<file path="src/rtl/alsu_pkg.sv">
// Shared types and helpers for the parametrised ALSU: opcode and error-FSM enums
// plus the illegal-command decode used by the datapath.
package alsu_pkg;

    typedef enum logic [2:0] {
        OP_AND   = 3'b000,
        OP_XOR   = 3'b001,
        OP_ADD   = 3'b010,
        OP_MUL   = 3'b011,
        OP_SHIFT = 3'b100,
        OP_ROT   = 3'b101
    } opcode_e;

    typedef enum logic {
        ST_IDLE  = 1'b0,
        ST_ERROR = 1'b1
    } err_state_e;

    // Reduction flags are only meaningful for AND/XOR; MUL is illegal when not built in.
    function automatic logic is_illegal(input logic [2:0] op, input logic red_any,
                                        input logic mul_en);
        logic arith;
        arith = (op == OP_ADD) || (op == OP_MUL) || (op == OP_SHIFT) || (op == OP_ROT);
        return (op[2:1] == 2'b11) || (red_any && arith) || (!mul_en && (op == OP_MUL));
    endfunction

endpackage

</file>
<file path="src/rtl/alsu_err_fsm.sv">
// Error indicator FSM: on an illegal-command strobe, err rises and leds blink
// (all ones / all zeros) for BLINK_LEN cycles; a new strobe restarts the blink.
module alsu_err_fsm
    import alsu_pkg::*;
#(
    parameter int LED_W     = 16,
    parameter int BLINK_LEN = 8
) (
    input  logic             clk,
    input  logic             rst,
    input  logic             illegal_strobe,
    output logic             err,
    output logic [LED_W-1:0] leds
);

    localparam int CW = (BLINK_LEN > 1) ? $clog2(BLINK_LEN) : 1;
    localparam logic [CW-1:0] CNT_INIT = CW'(BLINK_LEN - 1);

    err_state_e    state;
    logic [CW-1:0] cnt;

    always_ff @(posedge clk or posedge rst) begin
        if (rst) begin
            state <= ST_IDLE;
            cnt   <= '0;
            leds  <= '0;
            err   <= 1'b0;
        end else if (illegal_strobe) begin
            state <= ST_ERROR;
            cnt   <= CNT_INIT;
            leds  <= '1;
            err   <= 1'b1;
        end else begin
            case (state)
                ST_ERROR: begin
                    if (cnt == '0) begin
                        state <= ST_IDLE;
                        leds  <= '0;
                        err   <= 1'b0;
                    end else begin
                        cnt  <= cnt - 1'b1;
                        leds <= ~leds;
                    end
                end
                default: begin
                    state <= ST_IDLE;
                    leds  <= '0;
                    err   <= 1'b0;
                end
            endcase
        end
    end

endmodule

</file>
<file path="src/rtl/alsu_param.sv">
// Two-stage parametrised ALSU: stage 1 samples a valid command, stage 2 computes out.
// Define ALSU_MUL_EN to build the multiplier; without it opcode 011 is illegal.
module alsu_param
    import alsu_pkg::*;
#(
    parameter int    WIDTH          = 3,
    parameter string INPUT_PRIORITY = "A",
    parameter string FULL_ADDER     = "ON",
    parameter int    LED_W          = 16,
    parameter int    BLINK_LEN      = 8,
    localparam int   OW             = 2 * WIDTH
) (
    input  logic             clk,
    input  logic             rst,
    input  logic             in_valid,
    input  logic [WIDTH-1:0] A,
    input  logic [WIDTH-1:0] B,
    input  logic [2:0]       opcode,
    input  logic             cin,
    input  logic             serial_in,
    input  logic             red_op_A,
    input  logic             red_op_B,
    input  logic             bypass_A,
    input  logic             bypass_B,
    input  logic             direction,
    output logic [OW-1:0]    out,
    output logic             out_valid,
    output logic             err,
    output logic [LED_W-1:0] leds
);

`ifdef ALSU_MUL_EN
    localparam logic MUL_EN = 1'b1;
`else
    localparam logic MUL_EN = 1'b0;
`endif
    localparam logic PRI_A = (INPUT_PRIORITY == "A");
    localparam logic FA_ON = (FULL_ADDER == "ON");

    logic [WIDTH-1:0] a_r, b_r;
    logic [2:0]       op_r;
    logic             cin_r, sin_r, ra_r, rb_r, ba_r, bb_r, dir_r, v1;

    always_ff @(posedge clk or posedge rst) begin
        if (rst) begin
            a_r <= '0; b_r <= '0; op_r <= '0;
            cin_r <= 1'b0; sin_r <= 1'b0; ra_r <= 1'b0; rb_r <= 1'b0;
            ba_r <= 1'b0; bb_r <= 1'b0; dir_r <= 1'b0; v1 <= 1'b0;
        end else begin
            v1 <= in_valid;
            if (in_valid) begin
                a_r <= A; b_r <= B; op_r <= opcode;
                cin_r <= cin; sin_r <= serial_in; ra_r <= red_op_A; rb_r <= red_op_B;
                ba_r <= bypass_A; bb_r <= bypass_B; dir_r <= direction;
            end
        end
    end

    logic             byp_any, red_any, illegal;
    logic [WIDTH-1:0] byp_opnd, red_opnd;
    logic [OW-1:0]    next_out;

    // When both flags of a pair are set, INPUT_PRIORITY decides the operand.
    assign byp_any  = ba_r | bb_r;
    assign red_any  = ra_r | rb_r;
    assign byp_opnd = (ba_r && (!bb_r || PRI_A)) ? a_r : b_r;
    assign red_opnd = (ra_r && (!rb_r || PRI_A)) ? a_r : b_r;
    assign illegal  = !byp_any && is_illegal(op_r, red_any, MUL_EN);

    always_comb begin
        next_out = '0;
        if (byp_any) begin
            next_out = OW'(byp_opnd);
        end else if (!illegal) begin
            case (op_r)
                OP_AND:   next_out = red_any ? OW'(&red_opnd) : OW'(a_r & b_r);
                OP_XOR:   next_out = red_any ? OW'(^red_opnd) : OW'(a_r ^ b_r);
                OP_ADD:   next_out = OW'(a_r) + OW'(b_r) + OW'(cin_r & FA_ON);
`ifdef ALSU_MUL_EN
                OP_MUL:   next_out = OW'(a_r) * OW'(b_r);
`endif
                OP_SHIFT: next_out = dir_r ? {out[OW-2:0], sin_r} : {sin_r, out[OW-1:1]};
                OP_ROT:   next_out = dir_r ? {out[OW-2:0], out[OW-1]} : {out[0], out[OW-1:1]};
                default:  next_out = '0;
            endcase
        end
    end

    always_ff @(posedge clk or posedge rst) begin
        if (rst) begin
            out       <= '0;
            out_valid <= 1'b0;
        end else begin
            out_valid <= v1;
            if (v1) out <= next_out;
        end
    end

    alsu_err_fsm #(
        .LED_W     (LED_W),
        .BLINK_LEN (BLINK_LEN)
    ) u_err_fsm (
        .clk            (clk),
        .rst            (rst),
        .illegal_strobe (v1 & illegal),
        .err            (err),
        .leds           (leds)
    );

endmodule

</file>
<file path="config.mk">
export PLATFORM = asap7
export DESIGN_NAME = alsu_param
export DESIGN_NICKNAME = d
export VERILOG_FILES = /design/src/rtl/alsu_pkg.sv /design/src/rtl/alsu_err_fsm.sv /design/src/rtl/alsu_param.sv
export SDC_FILE = /design/constraint.sdc
export NUM_CORES = 1
export LEC_CHECK = 0
export BUFFER_PORTS_ARGS = -buffer_cell BUFx2_ASAP7_75t_R
export CAP_MARGIN = 20
export CORE_MARGIN = 1
export CORE_UTILIZATION = 57
export CORNER = BC
export DETAILED_ROUTE_END_ITERATION = 8
export GPL_TIMING_DRIVEN = 0
export PLACE_DENSITY = 0.82
export SETUP_SLACK_MARGIN = 10.0
export SYNTH_ARGS = -nofsm -noshare
export SYNTH_HDL_FRONTEND = slang
export SYNTH_SLANG_ARGS = --single-unit
</file>
<file path="constraint.sdc">
# times in ps, capacitances in fF
create_clock -name clk -period 300 [get_ports clk]
set_input_delay 60 -clock clk [delete_from_list [all_inputs] [get_ports clk]]
set_output_delay 60 -clock clk [all_outputs]
set_load 2 [all_outputs]
</file>
### Word level (Yosys, flattened, before mapping)

Index checks and enable logic that the tools add are counted.
W data, S select, Z words.

* bitwise operators: 6
* eq/ne operators: 8
* reductions and logical operators: 14
* multiplexer cells: 21
* add/sub/neg operators: 3

Operators with widths (count)
* $mux W16: 3
* $pmux W6 S5: 1
* $mux W6: 4
* $mux W3: 7
* $not A16 Y16: 1
* $eq A3 B2 Y1 const B: 2
* $eq A3 B3 Y1 const B: 2
* $logic_not A3 Y1: 2
* $mux W1: 6
* $add A4 B1 Y5: 1
* $logic_or A1 B1 Y1: 5
* $add A3 B3 Y4: 1
* $and A3 B3 Y3: 1
* $eq A3 B1 Y1 const B: 1
* $ne A3 B2 Y1 const B: 1
* $reduce_and A3 Y1: 1
* $reduce_xor A3 Y1: 1
* $sub A3 B1 Y3 const B: 1
* $xor A3 B3 Y3: 1
* $eq A2 B2 Y1 const B: 1
* $logic_and A1 B1 Y1: 2
* $ne A2 B1 Y1 const B: 1
* $or A1 B1 Y1: 2
* $reduce_and A2 Y1: 1
* other kinds (3): 3

* register bits: 45
* output and inout port bits: 24

### Logic depth before layout (Yosys ltp)

Gate-level depths: netlist (run 1).

* word-level depth: 11
* mapped depth: 8
* gate-level depth less buffers: 7

### Modules after synthesis

Synthesis (run 1) repeated with hierarchy kept, for this count alone.

* cell total of the unflattened synthesis: 237
* area, all modules: 34.234 um^2

Modules (own cells, without submodules)
* alsu_param: area an instance 22.132 um^2, cells each 162, instances 1, seq. area each 9.098 um^2
* alsu_err_fsm: area an instance 12.101 um^2, cells each 75, instances 1, seq. area each 7.961 um^2

### Worst setup path after synthesis (run 1)

Ideal clock, no wire load.

* kind: flip-flop to flip-flop
* start: register b_r[0]
* end: register out[2]
* stages on the path, launching flop included: 9
* setup time: 5.4 ps
* required time: 294.6 ps
* slack: 80.0 ps
* arrival time: 214.6 ps
* path through: DFFASRHQNx1 -> BUFx2 -> INVx1 -> FAx1 -> FAx1 -> XNOR2x2 -> XNOR2x2 -> AO222x2 -> AO21x1

* cells in the longest elaborated chain, start to end: 5

RTL lines
* start, declared: RTL line alsu_param.sv:40 `logic [WIDTH-1:0] a_r, b_r;`
* start signal, assigned: RTL line alsu_param.sv:46 `a_r <= '0; b_r <= '0; op_r <= '0;`
* start signal, assigned: RTL line alsu_param.sv:52 `a_r <= A; b_r <= B; op_r <= opcode;`
* $add A3 B3 Y4: RTL line alsu_param.sv:78 `OP_ADD: next_out = OW'(a_r) + OW'(b_r) + OW'(cin_r & FA_ON);`
* $add A4 B1 Y5: RTL line alsu_param.sv:78
* $pmux W6 S5: RTL line alsu_param.sv:75 `case (op_r)`
* $mux W6: RTL line alsu_param.sv:74 `end else if (!illegal) begin`
* $mux W6: RTL line alsu_param.sv:72 `if (byp_any) begin`
* end signal, assigned: RTL line alsu_param.sv:95 `if (v1) out <= next_out;`
* end, declared: RTL line alsu_param.sv:26 `output logic [OW-1:0] out,`

Every way passes these cells.
A chain may end at the register's enable or synchronous reset.

### Final worst setup path (run 1)

Ends and elaborated chain as after synthesis.

==> reports/qor.csv, run 1 <==
stage,metric,value,unit
synth,netlist.top_cell.by_area,DFFASRHQNx1,
clock_tree,cts_tree,built,
place,dp_cells,379,
setup_path,worst_setup_path_start_kind,register,
route,drt_pass1_iterations,5,
route,wl_m4,58,um
sta,grt_setup_unrepaired,no,
setup_path,cp_max_fo,6,
route,num_vias,2303,
sta,tightest_slew,80.3,ps
run,drv_cap,0,
route,drtIter0Drc,78,
synth,syn_area_per_cell,0.144,um2
clock_tree,cts_setup_buffers,0,
sta,fin_crit_sh,0.777,
synth,synthTopCellsByArea,"DFFASRHQNx1 (50%), AO21x1 (7.2%), INVx1 (5.6%)",
floorplan,die_area,94.2,um2
global_route,grt_max_degree,20,
finish,fillers,315,
synth,yosysWarningCount,1,
finish,layout_commonest_cell,BUFx2,
finish,regArea,17.1,um2
finish,antenna_cells,0,
outcome,status,completed,
finish,multi_input_area,13.4,um2
place,port_buffers,42,
clock_tree,cts.repair.resized,0,
global_route,first_global_vias,2095,
setup_path,cp_cell_sequence,BUFx2 > INVx1 > FAx1 > FAx1 > XNOR2x2 > XNOR2x2 > AO222x2 > AO21x1,
power_and_ir_drop,total_power,700,uW
finish,drive_above_1_share,0.339,
setup_path,required,338,ps
clock_tree,htree_num_levels,2,
clock_tree,clockBufferDepth,2,
setup_path,path_class,register to register,
clock_tree,clk_pin_slew_worst_paths,28,ps
floorplan,num_io_pins,43,
route,m3WireLength,269,um
sta,fmax,4290,MHz
finish,final_cells,386,
setup_path,cp_slowest_cell,DFFASRHQNx1,
sta,layout_min_cycle_time,233,ps
route,m2_length,210,um
floorplan,die_y,9.71,um
sta,hold_slack,17.5,ps
global_route,grt_pass1_wl,946,um
sta,slew_viol_final,0,
setup_path,cp-end-kind,register,
sta,max_slew_margin,0.749,
global_route,grt_overflow,0,
setup_path,critPathMaxStageDelay,42,ps
place,gp_congestion,0.585,
power_and_ir_drop,leakagePower,19.6,nW
floorplan,rows,28,
sta,hold_viol_final,0,
synth,ys_types,32,
global_route,track_usage,0.0759,
synth,syn_inst,235,
setup_path,cp.arrival,271,ps
finish,nets,351,
place,hpwl,446,um
clock_tree,clk_latency,40,ps
sta,clock_skew,3.56,ps
clock_tree,cts_hold_buffers,0,
clock_tree,cts_buffers,5,
sta,final-setup-viol-count,0,
synth,ys_ff_latch,45,
route,vias_per_cell,5.97,
place,place_ws,71.4,ps
route,drc,0,
floorplan,core,58.0,um2
finish,most-common-layout-cells,"BUFx2 (60), DFFASRHQNx1 (45), TIEHIx1 (45), INVx1 (43), AO21x1 (28)",
synth,synth_top_area_frac,0.504,
route,routed_wl,562,um
clock_tree,clockRootBuffer,BUFx2,
route,top_layer_used,M5,
route,wire_per_inst,1.46,um
floorplan,start_util,0.584,
power_and_ir_drop,power_density,16800,nW/um2
clock_tree,clock-sinks,45,
route,detail-route-antenna-nets,0,
finish,flow.area_growth_from_synthesis,22.8,%
floorplan,die_x,9.71,um
sta,post-route-worst-setup-slack,67.0,ps
synth,synth_area,33.9,um2
power_and_ir_drop,peakVddDrop,0.00395,V
hold_path,hold_path_class,input pin to register,
synth,synth_seq_area_share,0.504,
sta,finalSetupTns,0,ps
state kept, by name (all words and copies together), names as in the netlist, 3 cells and up:
register and count:
b_r 3, out 6, a_r 3, op_r 3, u_err_fsm.cnt 3, u_err_fsm.leds 16
Yosys cell counts:
| library cell | n |
|---|---|
| DFFASRHQNx1 | 45 |
| INVx1 | 43 |
| AO21x1 | 28 |
| NAND2x1 | 21 |
| OA21x2 | 17 |
| BUFx2 | 13 |
| XNOR2x2 | 9 |
| NOR2x1 | 8 |
| OR3x1 | 8 |
| OA211x2 | 6 |
| AND2x2 | 4 |
| AO32x1 | 3 |
| AOI21x1 | 3 |
| BUFx6f | 3 |
| AND3x1 | 2 |
| AND4x1 | 2 |
| AO221x1 | 2 |
| FAx1 | 2 |
| OAI21x1 | 2 |
| OR2x2 | 2 |
| AND4x2 | 1 |
| AND5x1 | 1 |
| AO21x2 | 1 |
| AO221x2 | 1 |
| AO222x2 | 1 |
| AO22x1 | 1 |
| AO33x2 | 1 |
| INVx3 | 1 |
| MAJx2 | 1 |
| OAI22x1 | 1 |
| OR4x1 | 1 |
| TIEHIx1 | 1 |
per-stage QoR:
stage | util | instance area, um2
floorplan | - | 35.8
global placement | 0.698 | 40.5
detailed placement | 0.706 | 40.9
CTS | 0.718 | 41.6
global route | 0.718 | 41.6
finish | 0.718 | 41.6
cell families (layout without fill, tap and decap cells):
kind of cell	Yosys count	after routing	share of synthesized area
AO/OA/AOI/OAI	67	67	0.206
XOR/XNOR	9	9	0.0426
adder cells (fa/ha/maj)	3	3	0.0159
buffers and inverters	60	111	0.0986
flip-flops	45	45	0.504
other	1	45	0.00129
AND/OR/NAND/NOR	50	50	0.132
report_power, final:
| group | leakage (nW) | switching [mW] | internal (mW) |
|---|---|---|---|
| clock network | 0.495 | 0.0707 | 0.0472 |
| registers | 5.20 | 0.0366 | 0.268 |
| logic | 13.9 | 0.133 | 0.145 |
| total | 19.6 | 0.240 | 0.460 |
metal layers:
| layer | global-route usage | up-vias |
|---|---|---|
| M4 | 0.0257 | 33 |
| M1 | - | 898 |
| M3 | 0.139 | 141 |
| M6 | 0 | 0 |
| M2 | 0.180 | 1231 |
| M7 | 0 | - |
| M5 | 0.0303 | 0 |
final timing paths:
kind	startpoint	endpoint	slack, ps	cells after the start
min in group asynchronous	rst	out[4]	32	2
hold reg to reg	u_err_fsm.leds[5]	u_err_fsm.leds[5]	46	1
setup reg to reg	b_r[0]	out[2]	67	8
setup / recovery	b_r[0]	out[2]	67	8
hold / removal	in_valid	v1	17	1
max in group asynchronous	rst	op_r[0]	185	4
layout make-up:
| type | instances | area share |
|---|---|---|
| clock buffers | 6 | 0.0144 |
| inverters | 44 | 0.0470 |
| plain buffers | 16 | 0.0333 |
| flip-flops and latches | 45 | 0.410 |
| repair buffers | 44 | 0.0841 |
| tie cells | 45 | 0.0473 |
| well taps | 56 | 0.0393 |
| clock inverters | 1 | 0.00175 |
| multi-input cells | 129 | 0.323 |
critical path: cells and delay by family, from the launching register on:
kind | cells | cell delay (ps)
xor gates and xnor gates | 2 | 52
buffers and inverters | 2 | 41
DFF | 1 | 42
adders and majority gates | 2 | 52
AOI/OAI and AO/OA | 2 | 42
No activity file was read; power rests on OpenSTA's default activity.
==> inputs of run 2 (changes only) <==
==> constraint.sdc (replaced) <==
# times in ps, capacitances in fF
create_clock -name clk -period 230 [get_ports clk]
set_input_delay 46 -clock clk [delete_from_list [all_inputs] [get_ports clk]]
set_output_delay 46 -clock clk [all_outputs]
set_load 2 [all_outputs]
==> run 2 against run 1 <==
- hold slack worse by 14 ps
- non-clock buffer count grew 6
- via count increased by 0.91%
- first-iteration DRC count fell by 26%
- routed wire length grew 3.2%
- maximum frequency is 10% higher
- final cell count up 1.6%
- clock-buffer cell count did not move
- combinational power increased by 34%
- clock power rose by 31%
==> reports/qor.csv, run 2 (synthesis results as in run 1) <==
stage,metric,value,unit,change
finish,largest-register,u_err_fsm.leds,,
finish,flow.area_growth_from_synthesis,24.6,%,
power_and_ir_drop,p_seq_frac,0.430,,-0.005
sta,tightest_slew,79.8,ps,-0.410 ps
clock_tree,clk_pin_slew_worst_paths,28,ps,about the same
route,vias_per_cell,5.93,,-0.63%
floorplan,die_area,94.2,um2,unchanged
global_route,grt_pass1_wl,950,um,+0.42%
clock_tree,clockRootBuffer,BUFx2,,
hold_path,hold_path_class,input pin to register,,
floorplan,core,58.0,um2,unchanged
power_and_ir_drop,swShare,0.343,,about the same
finish,antenna_cells,0,,unchanged
route,drt_pass1_iterations,4,,-1
setup_path,cp_cell_sequence,BUFx6f > INVx2 > FAx1 > FAx1 > XNOR2x2 > XNOR2x2 > AO222x2 > AO21x1,,
sta,grt_setup_unrepaired,no,,
global_route,first_global_vias,2124,,+1.4%
clock_tree,cts_buffers,5,,unchanged
clock_tree,htree_num_levels,2,,unchanged
power_and_ir_drop,peakVddDrop,0.00514,V,+30%
global_route,track_usage,0.0762,,+0.000374
global_route,grt_max_degree,20,,unchanged
floorplan,die_y,9.71,um,unchanged
setup_path,path_class,register to register,,
setup_path,worst_setup_path_start_kind,register,,
finish,top_regs,"u_err_fsm.leds x16, out x6",,
setup_path,cp_max_fo,4,,-2
finish,drive_above_1_share,0.354,,+0.0148
setup_path,critPathMaxStageDelay,46,ps,+4 ps
clock_tree,clock-sinks,45,,unchanged
power_and_ir_drop,power_density,21900,nW/um2,+30%
sta,slew_viol_final,0,,unchanged
sta,finalSetupTns,0,ps,unchanged
setup_path,path_buf_inv,2,,unchanged
finish,largest_reg_flops,16,,unchanged
floorplan,die_x,9.71,um,unchanged
setup_path,critical_path_cell_count,8,,unchanged
clock_tree,clockBufferDepth,2,,unchanged
sta,hold_slack,3.40,ps,-14.0 ps
run,drv_cap,0,,unchanged
setup_path,required,268,ps,-70 ps
power_and_ir_drop,comb_power_share,0.402,,+0.006
finish,fillers,314,,-0.32%
hold_path,hold_depth,1,,unchanged
finish,layout_commonest_cell,BUFx2,,
global_route,grt_overflow,0,,unchanged
clock_tree,clk_latency,41,ps,about the same
route,drtIter0Drc,58,,-26%
floorplan,num_io_pins,43,,unchanged
setup_path,cp.arrival,249,ps,-21 ps
setup_path,cp_top_family,XOR/XNOR gates,,
setup_path,cp_slowest_cell,DFFASRHQNx1,,
power_and_ir_drop,leakagePower,20.1,nW,+2.7%
finish,most-common-layout-cells,"BUFx2 (59), DFFASRHQNx1 (45), TIEHIx1 (45), INVx1 (42), AO21x1 (28)",,
sta,fmax,4730,MHz,+10%
place,hpwl,446,um,unchanged
route,num_vias,2324,,+0.91%
floorplan,rows,28,,unchanged
power_and_ir_drop,clkPwrFrac,0.168,,about the same
clock_tree,cts_tree,built,,
outcome,status,completed,,
sta,clock_skew,3.71,ps,+0.145 ps
setup_path,r2r_cells,8,,unchanged
sta,final-setup-viol-count,0,,unchanged
floorplan,start_util,0.584,,unchanged
route,drc,0,,unchanged
power_and_ir_drop,p_int,606,uW,+32%
sta,hold_viol_final,0,,unchanged
setup_path,cp-end-kind,register,,
route,detail-route-antenna-nets,0,,unchanged
sta,layout_min_cycle_time,212,ps,-21.4 ps
route,routed_wl,580,um,+3.2%
place,port_buffers,42,,unchanged
power_and_ir_drop,switchingPower,316,uW,+32%
place,gp_congestion,0.585,,unchanged
sta,max_slew_margin,0.750,,+0.00128
sta,fin_crit_sh,0.920,,+0.143
finish,nets,357,,+1.7%
route,wire_per_inst,1.48,um,+1.6%
[run 2: cell count changes in the layout (fill, tap and decap cells not counted), sizes merged]
cell and change:
BUF +6
[run 2: timing repair]
action / 4_1_cts / 5_1_grt
hold buffers: 0 / 0
resized for setup: 2 / 1
pin swaps: 1 / 3
endpoints found under the setup margin: 1 / 1
setup buffers: 2 / 4
[run 2: final cells by class]
type	count	area, um2	share of cell area
tie	45	1.97	0.0466
inverter	44	1.97	0.0466
clock buffer	6	0.598	0.0142
multi-input combinational	129	13.4	0.318
buffer	16	1.46	0.0345
clock inverter	1	0.0729	0.00173
timing repair buffer	50	4.02	0.0953
tap	56	1.63	0.0387
sequential	45	17.1	0.404
[run 2: final timing paths]
check                               endpoint               from  slack (ps)
max                                   out[2]             b_r[0]          18
min                                       v1           in_valid           3
max reg2reg                           out[2]             b_r[0]          18
min reg2reg                u_err_fsm.leds[5]  u_err_fsm.leds[5]          46
max in group asynchronous            op_r[0]                rst         129
min in group asynchronous             out[4]                rst          18
[run 2: routing by layer]
layer / wire (um) / track usage / share of wire / up-vias
M1: - / - / - / 910
M2: 212 / 0.179 / 0.37 / 1260
M3: 287 / 0.141 / 0.49 / 125
M4: 57 / 0.0257 / 0.098 / 29
M5: 23 / 0.0303 / 0.040 / 0
M6: 0 / 0 / 0 / 0
M7: 0 / 0 / 0 / -
[run 2: stage by stage]
step                      total power [mW]  area, um2   util  setup slack, ps  cells
after floorplan                      0.680       35.8      -             10.0    279
after global placement               0.761       40.5  0.698             2.60    377
after detailed placement             0.769       40.9  0.706             1.37    379
after CTS                            0.920       41.8  0.721             10.3    388
after global routing                 0.954       42.2  0.728             11.3    392
final                                0.923       42.2  0.728             18.5    392
[run 2: power groups by stage]
stage	Clock, mW	Sequential (mW)	Combinational (mW)
after floorplan	0	0.400	0.280
after global placement	0	0.405	0.356
after detailed placement	0	0.405	0.363
after CTS	0.155	0.397	0.368
after global routing	0.164	0.402	0.388
final	0.155	0.397	0.371
[run 2: worst reg2reg max path, stage by stage (launching register included)]
cell and delay, ps:
DFFASRHQNx1 46, BUFx6f 17, INVx2 8, FAx1 17, FAx1 29, XNOR2x2 27
XNOR2x2 24, AO222x2 27, AO21x1 15
==> inputs of run 3 (changes only) <==
--- a/config.mk
+++ b/config.mk
@@ -13,6 +13,7 @@
 export DETAILED_ROUTE_END_ITERATION = 8
 export GPL_TIMING_DRIVEN = 0
 export PLACE_DENSITY = 0.82
+export REMOVE_ABC_BUFFERS = 1
 export SETUP_SLACK_MARGIN = 10.0
 export SYNTH_ARGS = -nofsm -noshare
 export SYNTH_HDL_FRONTEND = slang
==> run 3 against run 2 <==
- critical path type unchanged
- first-iteration DRC count fell by 19%
- worst setup slack got worse by 3.3 ps
- clock power rose by 3%
- sequential power rose by 3%
- combinational power fell by 6.5%
- via count barely moved
- final area fell by 2.9%
- largest cell class unchanged
==> reports/qor.csv, run 3 (synthesis results as in run 1) <==
stage,metric,value,unit,change
outcome,status,completed,,
floorplan,die_y,9.71,um,unchanged
clock_tree,clockBufferDepth,2,,unchanged
setup_path,worst_setup_path_start_kind,register,,
place,hpwl,410,um,-8.0%
hold_path,hold_path_class,input pin to asynchronous set/reset pin,,
floorplan,die_area,94.2,um2,unchanged
sta,fmax,4660,MHz,-1.5%
route,drt_pass1_iterations,4,,unchanged
finish,most-common-layout-cells,"BUFx2 (48), DFFASRHQNx1 (45), TIEHIx1 (45), INVx1 (43), AO21x1 (28)",,
setup_path,path_class,register to register,,
power_and_ir_drop,power_density,22300,nW/um2,+2.2%
clock_tree,cts_tree,built,,
place,place_ws,-7.79,ps,-9.16 ps
sta,max_slew_margin,0.352,,-0.398
finish,drive_above_1_share,0.319,,-0.0354
route,drc,0,,unchanged
clock_tree,cts_buffers,5,,unchanged
setup_path,cp_cell_sequence,INVx1 > FAx1 > FAx1 > XNOR2x2 > XNOR2x2 > AO222x2 > AO21x1,,
route,num_vias,2323,,-0.043%
route,drtIter0Drc,47,,-19%
finish,flow.area_growth_from_synthesis,21.0,%,
setup_path,cp_slowest_cell,DFFASRHQNx1,,
floorplan,start_util,0.584,,unchanged
setup_path,critPathMaxStageDelay,49,ps,+3 ps
route,detail-route-antenna-nets,0,,unchanged
sta,hold_viol_final,0,,unchanged
global_route,grt_overflow,0,,unchanged
sta,grt_setup_unrepaired,no,,
place,port_buffers,42,,unchanged
place,gp_congestion,0.546,,-6.6%
sta,final-setup-viol-count,0,,unchanged
power_and_ir_drop,peakVddDrop,0.00445,V,-13%
global_route,first_global_vias,2079,,-2.1%
route,wire_per_inst,1.50,um,+1.2%
run,drv_cap,0,,unchanged
global_route,grt_max_degree,33,,+65%
clock_tree,cts.repair.resized,0,,-2
global_route,grt_pass1_wl,940,um,-1.1%
setup_path,cp_max_fo,2,,-2
sta,post-route-worst-setup-slack,15.2,ps,-3.26 ps
floorplan,rows,28,,unchanged
clock_tree,clk_latency,42,ps,+2 ps
sta,fin_crit_sh,0.934,,+0.0142
sta,slew_viol_final,0,,unchanged
clock_tree,htree_num_levels,2,,unchanged
clock_tree,clk_pin_slew_worst_paths,33,ps,+5 ps
sta,clock_skew,4.42,ps,+0.710 ps
setup_path,required,270,ps,+2 ps
floorplan,num_io_pins,43,,unchanged
finish,fin_area,41.0,um2,-2.9%
route,vias_per_cell,6.18,,+4.2%
setup_path,cp.arrival,255,ps,+5 ps
clock_tree,clock-sinks,45,,unchanged
finish,largest-register,u_err_fsm.leds,,
setup_path,cp-end-kind,register,,
sta,layout_min_cycle_time,215,ps,+3.26 ps
power_and_ir_drop,leakagePower,19.0,nW,-5.3%
finish,layout_commonest_cell,BUFx2,,
route,routed_wl,563,um,-2.9%
finish,largest_reg_flops,16,,unchanged
global_route,track_usage,0.0761,,-0.000167
finish,antenna_cells,0,,unchanged
power_and_ir_drop,total_power,915,uW,-0.78%
floorplan,core,58.0,um2,unchanged
place,postPlaceCellArea,39.6,um2,-3.2%
floorplan,die_x,9.71,um,unchanged
clock_tree,clockRootBuffer,BUFx2,,
finish,top_regs,"u_err_fsm.leds x16, out x6",,
sta,tightest_slew,207,ps,+127 ps
finish,nets,340,,-4.8%
-- run 3: cell count changes in the layout (fill, tap and decap cells not counted), sizes merged --
cell and change:
BUF -17, CKINVDC +1
-- run 3: layer usage --
layer	wire length [um]	global-route usage	up-vias	part of all wire
M6	0	0	0	0
M2	199	0.174	1286	0.35
M1	-	-	877	-
M7	0	0	-	0
M4	48	0.0211	32	0.085
M5	33	0.0374	0	0.059
M3	281	0.143	128	0.50
-- run 3: per-stage QoR --
step | hold WS, ps | std cells | TNS, ps | utilization
floorplan | 36.0 | 263 | 0 | -
global placement | 45.2 | 361 | -7.26 | 0.675
detailed placement | 45.3 | 363 | -7.79 | 0.683
CTS | 0.0789 | 374 | 0 | 0.704
global route | 8.92 | 376 | 0 | 0.707
finish | 11.7 | 376 | 0 | 0.707
-- run 3: path summary, 6_finish.rpt --
path	from	end	slack (ps)	cells past startpoint
max	b_r[0]	out[2]	15	7
min	rst	u_err_fsm.cnt[2]	12	2
max reg2reg	b_r[0]	out[2]	15	7
min reg2reg	u_err_fsm.leds[7]	u_err_fsm.leds[7]	46	1
max in group asynchronous	rst	out[2]	163	3
min in group clk	in_valid	v1	12	2
-- run 3: cell type report --
cell class,instances,area [um2]
flip-flops and latches,45,17.1
fillers,312,17.0
multi-input cells,129,13.4
repair buffers,49,3.98
tie cells,45,1.97
inverters,44,1.95
well taps,56,1.63
clock buffers,6,0.539
clock inverters,2,0.408
-- run 3: power breakdown --
group          internal [mW]  switching [mW]  leakage [nW]
logic                  0.186           0.161          13.3
registers              0.350          0.0592          5.20
clock network         0.0570           0.103         0.529
-- run 3: what timing repair did --
item / 4_1_cts / 5_1_grt
pin swaps: 0 / 1
hold buffers: 0 / 1
setup endpoints to repair: 2 / 1
setup buffers: 3 / 1
endpoints found under the hold margin: 0 / 1
gates cloned: 0 / 0
-- run 3: worst max-delay path: cells and delay by family (launching register included) --
kind            cells  cell delay (ps)
fa+ha+maj           2               51
compound gates      2               42
buf+inv             1               18
xor+xnor            2               52
flops               1               49
